### src/rtl/sat_counter.sv
`default_nettype none
// ============================================================================
// Module  : sat_counter
// Purpose : Up-counter with synchronous clear that sticks at all-ones.
// Revision: 1.0 - initial release
// ============================================================================
module sat_counter #(
  parameter int W = 16
) (
  input  logic         clock,
  input  logic         reset,
  input  logic         clr,
  input  logic         inc,
  output logic [W-1:0] count
);

  logic [W-1:0] r_count;

  always_ff @(posedge clock) begin
    if (reset || clr) begin
      r_count <= '0;
    end else if (inc && (r_count != {W{1'b1}})) begin
      r_count <= r_count + 1'b1;
    end
  end

  assign count = r_count;

endmodule
`default_nettype wire

### config.mk
export PLATFORM = asap7
export DESIGN_NAME = sat_counter
export DESIGN_NICKNAME = d
export VERILOG_FILES = /design/src/rtl/sat_counter.sv
export SDC_FILE = /design/constraint.sdc
export NUM_CORES = 1
export LEC_CHECK = 0
export BUFFER_PORTS_ARGS = -buffer_cell BUFx3_ASAP7_75t_R
export CAP_MARGIN = 25
export CORE_UTILIZATION = 54
export CORNER = TC
export DETAILED_ROUTE_END_ITERATION = 10
export PLACE_DENSITY = 0.79
export SLEW_MARGIN = 5
export SYNTH_ARGS = -nofsm -noshare
export SYNTH_HDL_FRONTEND = slang
export SYNTH_SLANG_ARGS = --single-unit
### constraint.sdc
# times in ps, capacitances in fF
create_clock -name clock -period 660 [get_ports clock]
set_clock_uncertainty 10 [all_clocks]
set_input_delay 132 -clock clock [delete_from_list [all_inputs] [get_ports clock]]
set_output_delay 132 -clock clock [all_outputs]
set_load 3 [all_outputs]
==> impl_metrics.toml, run 1 <==
[route]
viasPerCell = 6.400
postRouteWirelength_um = 227
detail-route-antenna-nets = 0
route.detailed.drc = 0
drt-pass1-iter-count = 2
routed-via-count = 992
avgRoutedWirePerCell_um = 1.465
drt-initial-drc-count = 4

[clock_tree]
clk_transition_reported_paths_ps = 28
cts_tree = "built"
ctsResizeCount = 0
cts-root-buf = "BUFx2_ASAP7_75t_R"
hold_buffers = 0
cts.path.max_buffers = 2
postCtsSetupRepairBufs = 0
cts.htree.levels = 1
cts.sinks = 16
cts_inserted_buffers = 3
clkLatencyLatePin_ps = 44

[timing]
tightest_slew_ps = 85.06
rsz0062_at_grt = "false"
slew-limit-headroom = 0.7342
setup_viol_count_final = 0
highest_attainable_clock_frequency_mhz = 3188
fin_crit_sh = 0.4752
finalCriticalPeriod_ps = 313.7
final-max-slew-violation-count = 0
setup-tns-final_ps = 0
endpoints_failing_hold = 0

[synth]
synth_sequential_area_ratio = 0.3596
synth_largest_type_area_fraction = 0.3596
syn_area_per_cell_um2 = 0.1260
synth.area.top_cells = "DFFHQNx1_ASAP7_75t_R 36%, AO31x2_ASAP7_75t_R 7.2%, INVx1_ASAP7_75t_R 6.1%, OR3x1_ASAP7_75t_R 6.1%, AND3x1_ASAP7_75t_R 5.4%"
synth.cell_area_um2 = 12.98
netlist_instances = 103
ys_types = 25
flops_latches_synth = 16
synth-async-reset-ratio = 0
yosys.cell_count.top_type = "INVx1_ASAP7_75t_R"
post-synth-top-area-cell = "DFFHQNx1_ASAP7_75t_R"
synth_fp_nets = 107
synth.cells.most_frequent = "18 x INVx1_ASAP7_75t_R, 16 x DFFHQNx1_ASAP7_75t_R, 9 x OR3x1_ASAP7_75t_R"
ys.flop_type = "DFFHQNx1_ASAP7_75t_R"
ys_warn_count = 1

[cells_and_area]
area.growth.synth_to_final_pct = 19.78
n_antenna_cell = 0
layout.nets = 127
layout-drive-gt1-share = 0.3140
largest_register_ff_count = 16
fillCellCount = 138
fin_util = 0.6967
final_area_um2 = 15.54

[floorplan]
die_area_um2 = 47.64
floorplan.initialDensity = 0.5817
core_area_um2 = 22.31
pin_count = 20
core.rowCount = 17
die_h_um = 6.902
horizontal_extent_of_the_die_um = 6.902

[worst_hold_path]
holdCritPathClass = "reg2reg"
hp-start = "count[10]"

[setup_path]
critical_path.slowest_cell = "DFFHQNx1_ASAP7_75t_R"
worstPathCellList = "INVx1, BUFx3"
delay_heaviest_family_cp = "flip-flops"
worstPathRequired_ps = 518
timing.setup.critical_path_class = "reg2out"
timing.critical_path.fanout_max = 6
critical_path.max_stage_delay_ps = 74
worstReg2RegStart = "count[3]"
worst_path_arrival_time_ps = 172
timing.critical_path.from_type = "register"
worst-path-buf-inv = 2
startpoint = "count[12]"
endpoint_kind = "output port"

[placed_design]
gpl.final_weighted_congestion = 0.5173
dpl.hpwl_um = 175.1
placement.cell_area_um2 = 15.32
port_buffers = 19

[global_route]
grt_max_degree = 13
grtUsageTotal = 0.06031
vias_in_the_first_global_route = 917
globalRoute.totalOverflow = 0
grt_first_pass_wirelength_um = 379

[power]
static-leakage-power_nw = 14.23
vdd_ir_drop_max_uv = 1791
power.density_mw_per_mm2 = 2869

[flow_run]
max-cap-violations = 0

[status]
outcome = "completed"
## cell usage in the layout, fill, tap and decap left out
cell / synthesis / final
OR5x1_ASAP7_75t_R: 2 / 2
OR2x2_ASAP7_75t_R: 3 / 3
BUFx2_ASAP7_75t_R: 3 / 3
AND2x2_ASAP7_75t_R: 3 / 3
OA211x2_ASAP7_75t_R: 2 / 2
INVx1_ASAP7_75t_R: 18 / 18
OAI21x1_ASAP7_75t_R: 1 / 1
OR3x1_ASAP7_75t_R: 9 / 9
AO31x2_ASAP7_75t_R: 4 / 4
AND5x1_ASAP7_75t_R: 1 / 1
BUFx3_ASAP7_75t_R: 1 / 19
AO21x1_ASAP7_75t_R: 7 / 7
OR4x1_ASAP7_75t_R: 6 / 6
DFFHQNx1_ASAP7_75t_R: 16 / 16
AOI21x1_ASAP7_75t_R: 4 / 4
AOI211x1_ASAP7_75t_R: 1 / 1
NAND3x1_ASAP7_75t_R: 1 / 1
OA21x2_ASAP7_75t_R: 2 / 2
NAND2x1_ASAP7_75t_R: 1 / 1
AOI221x1_ASAP7_75t_R: 1 / 1
AND3x1_ASAP7_75t_R: 8 / 8
AND3x2_ASAP7_75t_R: 1 / 1
NOR3x1_ASAP7_75t_R: 3 / 3
NOR2x1_ASAP7_75t_R: 4 / 4
OR4x2_ASAP7_75t_R: 1 / 1
## path summary, 6_finish.rpt
kind / end / slack, ps / depth (start not counted)
min: count[10] / 51 / 1
max reg2reg: count[1] / 384 / 4
min reg2reg: count[10] / 51 / 1
max: count[12] / 346 / 2
## report_power, final
group	switching (mW)	leakage (nW)	internal, mW
logic	0.00138	10.5	0.000911
registers	0.000176	3.50	0.0286
clock network	0.00875	0.205	0.00474
## metrics by stage
step / instances / total power, mW / setup slack, ps / hold WS, ps
6_report: 155 / 0.04460 / 346.3 / 51.11
5_1_grt: 155 / 0.04528 / 341.7 / 53.48
4_1_cts: 155 / 0.04463 / 345.8 / 50.92
3_5_place_dp: 152 / 0.03235 / 348.9 / 51.21
3_3_place_gp: 152 / 0.03233 / 350.7 / 50.07
2_1_floorplan: 103 / 0.03147 / 379.9 / 47.37
## per-layer routing
layer / wire length (µm) / track usage / part of all wire
M6: 0 / 0 / 0
M3: 111 / 0.1222 / 0.49
M7: 0 / 0 / 0
M5: 6 / 0.01313 / 0.026
M4: 17 / 0.03173 / 0.075
M2: 91 / 0.1261 / 0.40
## layout make-up
cell class,instances,area [µm²],area share
Inverter,18,0.7873,0.05066
Clock buffer,3,0.2187,0.01407
Multi-Input combinational cell,65,7.217,0.4644
Tap cell,34,0.9914,0.06379
Sequential cell,16,4.666,0.3002
Timing Repair Buffer,19,1.662,0.1069
## cell families (layout without fill, tap and decap cells)
| kind of cell | after synthesis | in the layout | synth area share |
|---|---|---|---|
| compound gates | 22 | 22 | 0.2270 |
| flops | 16 | 16 | 0.3596 |
| simple gates | 43 | 43 | 0.3292 |
| buf+inv | 22 | 40 | 0.08427 |
## worst reg2reg max path, stage by stage, from the launching register on
cell and delay, ps:
DFFHQNx1_ASAP7_75t_R 70, OR5x1_ASAP7_75t_R 72, OR4x2_ASAP7_75t_R 64, NAND3x1_ASAP7_75t_R 23, OA211x2_ASAP7_75t_R 29
No activity file was read; power rests on OpenSTA's default activity.
==> run 2, diff against run 1 <==
==> constraint.sdc (replaced) <==
# times in ps, capacitances in fF
create_clock -name clock -period 320 [get_ports clock]
set_clock_uncertainty 10 [all_clocks]
set_input_delay 64 -clock clock [delete_from_list [all_inputs] [get_ports clock]]
set_output_delay 64 -clock clock [all_outputs]
set_load 3 [all_outputs]
==> impl_metrics.toml, run 2 (synthesized netlist as in run 1, its figures left out) <==
[status]
outcome = "completed"

[power]
switching_share = 0.2278
power.density_mw_per_mm2 = 5890
power.internal_uw = 70.67
pwr-share-clk = 0.299
vdd_ir_drop_max_uv = 2777
power.combinational.fraction = 0.052
static-leakage-power_nw = 14.23
p_seq_frac = 0.649
power_switching_uw = 20.86

[route]
postRouteWirelength_um = 216
drt-initial-drc-count = 15
route.detailed.drc = 0
viasPerCell = 6.174
routed-via-count = 957
detail-route-antenna-nets = 0
avgRoutedWirePerCell_um = 1.394
drt-pass1-iter-count = 3

[global_route]
vias_in_the_first_global_route = 913
grt_max_degree = 13
globalRoute.totalOverflow = 0
grtUsageTotal = 0.05988
grt_first_pass_wirelength_um = 382

[floorplan]
core.rowCount = 17
core_area_um2 = 22.31
horizontal_extent_of_the_die_um = 6.902
pin_count = 20
die_h_um = 6.902
die_area_um2 = 47.64
floorplan.initialDensity = 0.5817

[timing]
final-max-slew-violation-count = 0
setup-tns-final_ps = 0
highest_attainable_clock_frequency_mhz = 3611
min_setup_slack_post_route_ps = 43.09
slew-limit-headroom = 0.7418
rsz0062_at_grt = "false"
fin_crit_sh = 0.8653
endpoints_failing_hold = 0
tightest_slew_ps = 82.61
finalCriticalPeriod_ps = 276.9
setup_viol_count_final = 0

[cells_and_area]
layout.cells.most_common = "BUFx3_ASAP7_75t_R"
n_antenna_cell = 0
largest_register_ff_count = 16
area.growth.synth_to_final_pct = 19.78
layout-drive-gt1-share = 0.3140
layout_common_cells = "19 x BUFx3_ASAP7_75t_R, 18 x INVx1_ASAP7_75t_R, 16 x DFFHQNx1_ASAP7_75t_R, 9 x OR3x1_ASAP7_75t_R, 8 x AND3x1_ASAP7_75t_R"
layout.nets = 127

[placed_design]
gpl.final_weighted_congestion = 0.5024
dpl.hpwl_um = 166.5
dp_slack_ps = 43.16
port_buffers = 19

[clock_tree]
clkLatencyLatePin_ps = 43
cts.sinks = 16
clk_transition_reported_paths_ps = 27
hold_buffers = 0
cts.path.max_buffers = 2
cts.htree.levels = 1
ctsResizeCount = 0
cts_inserted_buffers = 3
cts_tree = "built"
cts-root-buf = "BUFx2_ASAP7_75t_R"
postCtsSetupRepairBufs = 0

[setup_path]
worstReg2RegStart = "count[3]"
worst_path_arrival_time_ps = 299
critical_path.slowest_cell = "OR5x1_ASAP7_75t_R"
worstPathCellList = "OR5x1, OR4x2, NAND3x1, OA211x2"
endpoint_kind = "register"
worst-path-buf-inv = 0
delay_heaviest_family_cp = "simple AND/OR/NAND/NOR gates"
critical_path.max_stage_delay_ps = 72
timing.setup.critical_path_class = "reg2reg"
timing.critical_path.from_type = "register"
timing.critical_path.fanout_max = 6
worstPathRequired_ps = 342
startpoint = "count[3]"

[worst_hold_path]
holdCritPathClass = "in2reg"
hp-start = "clr"

[flow_run]
max-cap-violations = 0
[run 2: cell counts in the layout (fill, tap and decap cells not counted)]
No cell type changed its count.
[run 2: layer usage]
metal | up-vias | wire, µm | share of wire | GRT usage
M5 | 0 | 7 | 0.032 | 0.01664
M2 | 499 | 88 | 0.41 | 0.1332
M1 | 399 | - | - | -
M6 | 0 | 0 | 0 | 0
M3 | 45 | 104 | 0.48 | 0.1105
M4 | 14 | 16 | 0.074 | 0.03345
M7 | - | 0 | 0 | 0
[run 2: final cells by class]
type	count	area, µm²
Tap cell	34	0.9914
Sequential cell	16	4.666
Timing Repair Buffer	19	1.662
Clock buffer	3	0.2187
Multi-Input combinational cell	65	7.217
Inverter	18	0.7873
Fill cell	115	6.765
[run 2: power groups by stage]
stage | logic, mW | clock network, mW | registers, mW
finish | 0.00475 | 0.0274 | 0.0594
global route | 0.00500 | 0.0298 | 0.0594
CTS | 0.00474 | 0.0279 | 0.0594
detailed placement | 0.00472 | 0 | 0.0620
global placement | 0.00472 | 0 | 0.0620
floorplan | 0.00295 | 0 | 0.0619
[run 2: worst min-delay path: cells and delay by family]
kind	cells	cell delay, ps
AND/OR/NAND/NOR	2	38
buffers and inverters	1	13
[run 2: metrics by stage]
step	hold slack (ps)	util	power [mW]	area (µm²)	std cells
2_1_floorplan	47.37	-	0.06489	12.98	103
3_3_place_gp	49.71	0.6869	0.06669	15.32	152
3_5_place_dp	50.33	0.6869	0.06668	15.32	152
4_1_cts	44.29	0.6967	0.09205	15.54	155
5_1_grt	44.47	0.6967	0.09420	15.54	155
6_report	45.53	0.6967	0.09155	15.54	155
[run 2: path summary, 6_finish.rpt]
check,endpoint,slack [ps],cells past startpoint
min reg2reg,count[10],50,1
max,count[1],43,4
max reg2reg,count[1],43,4
min,count[15],46,3
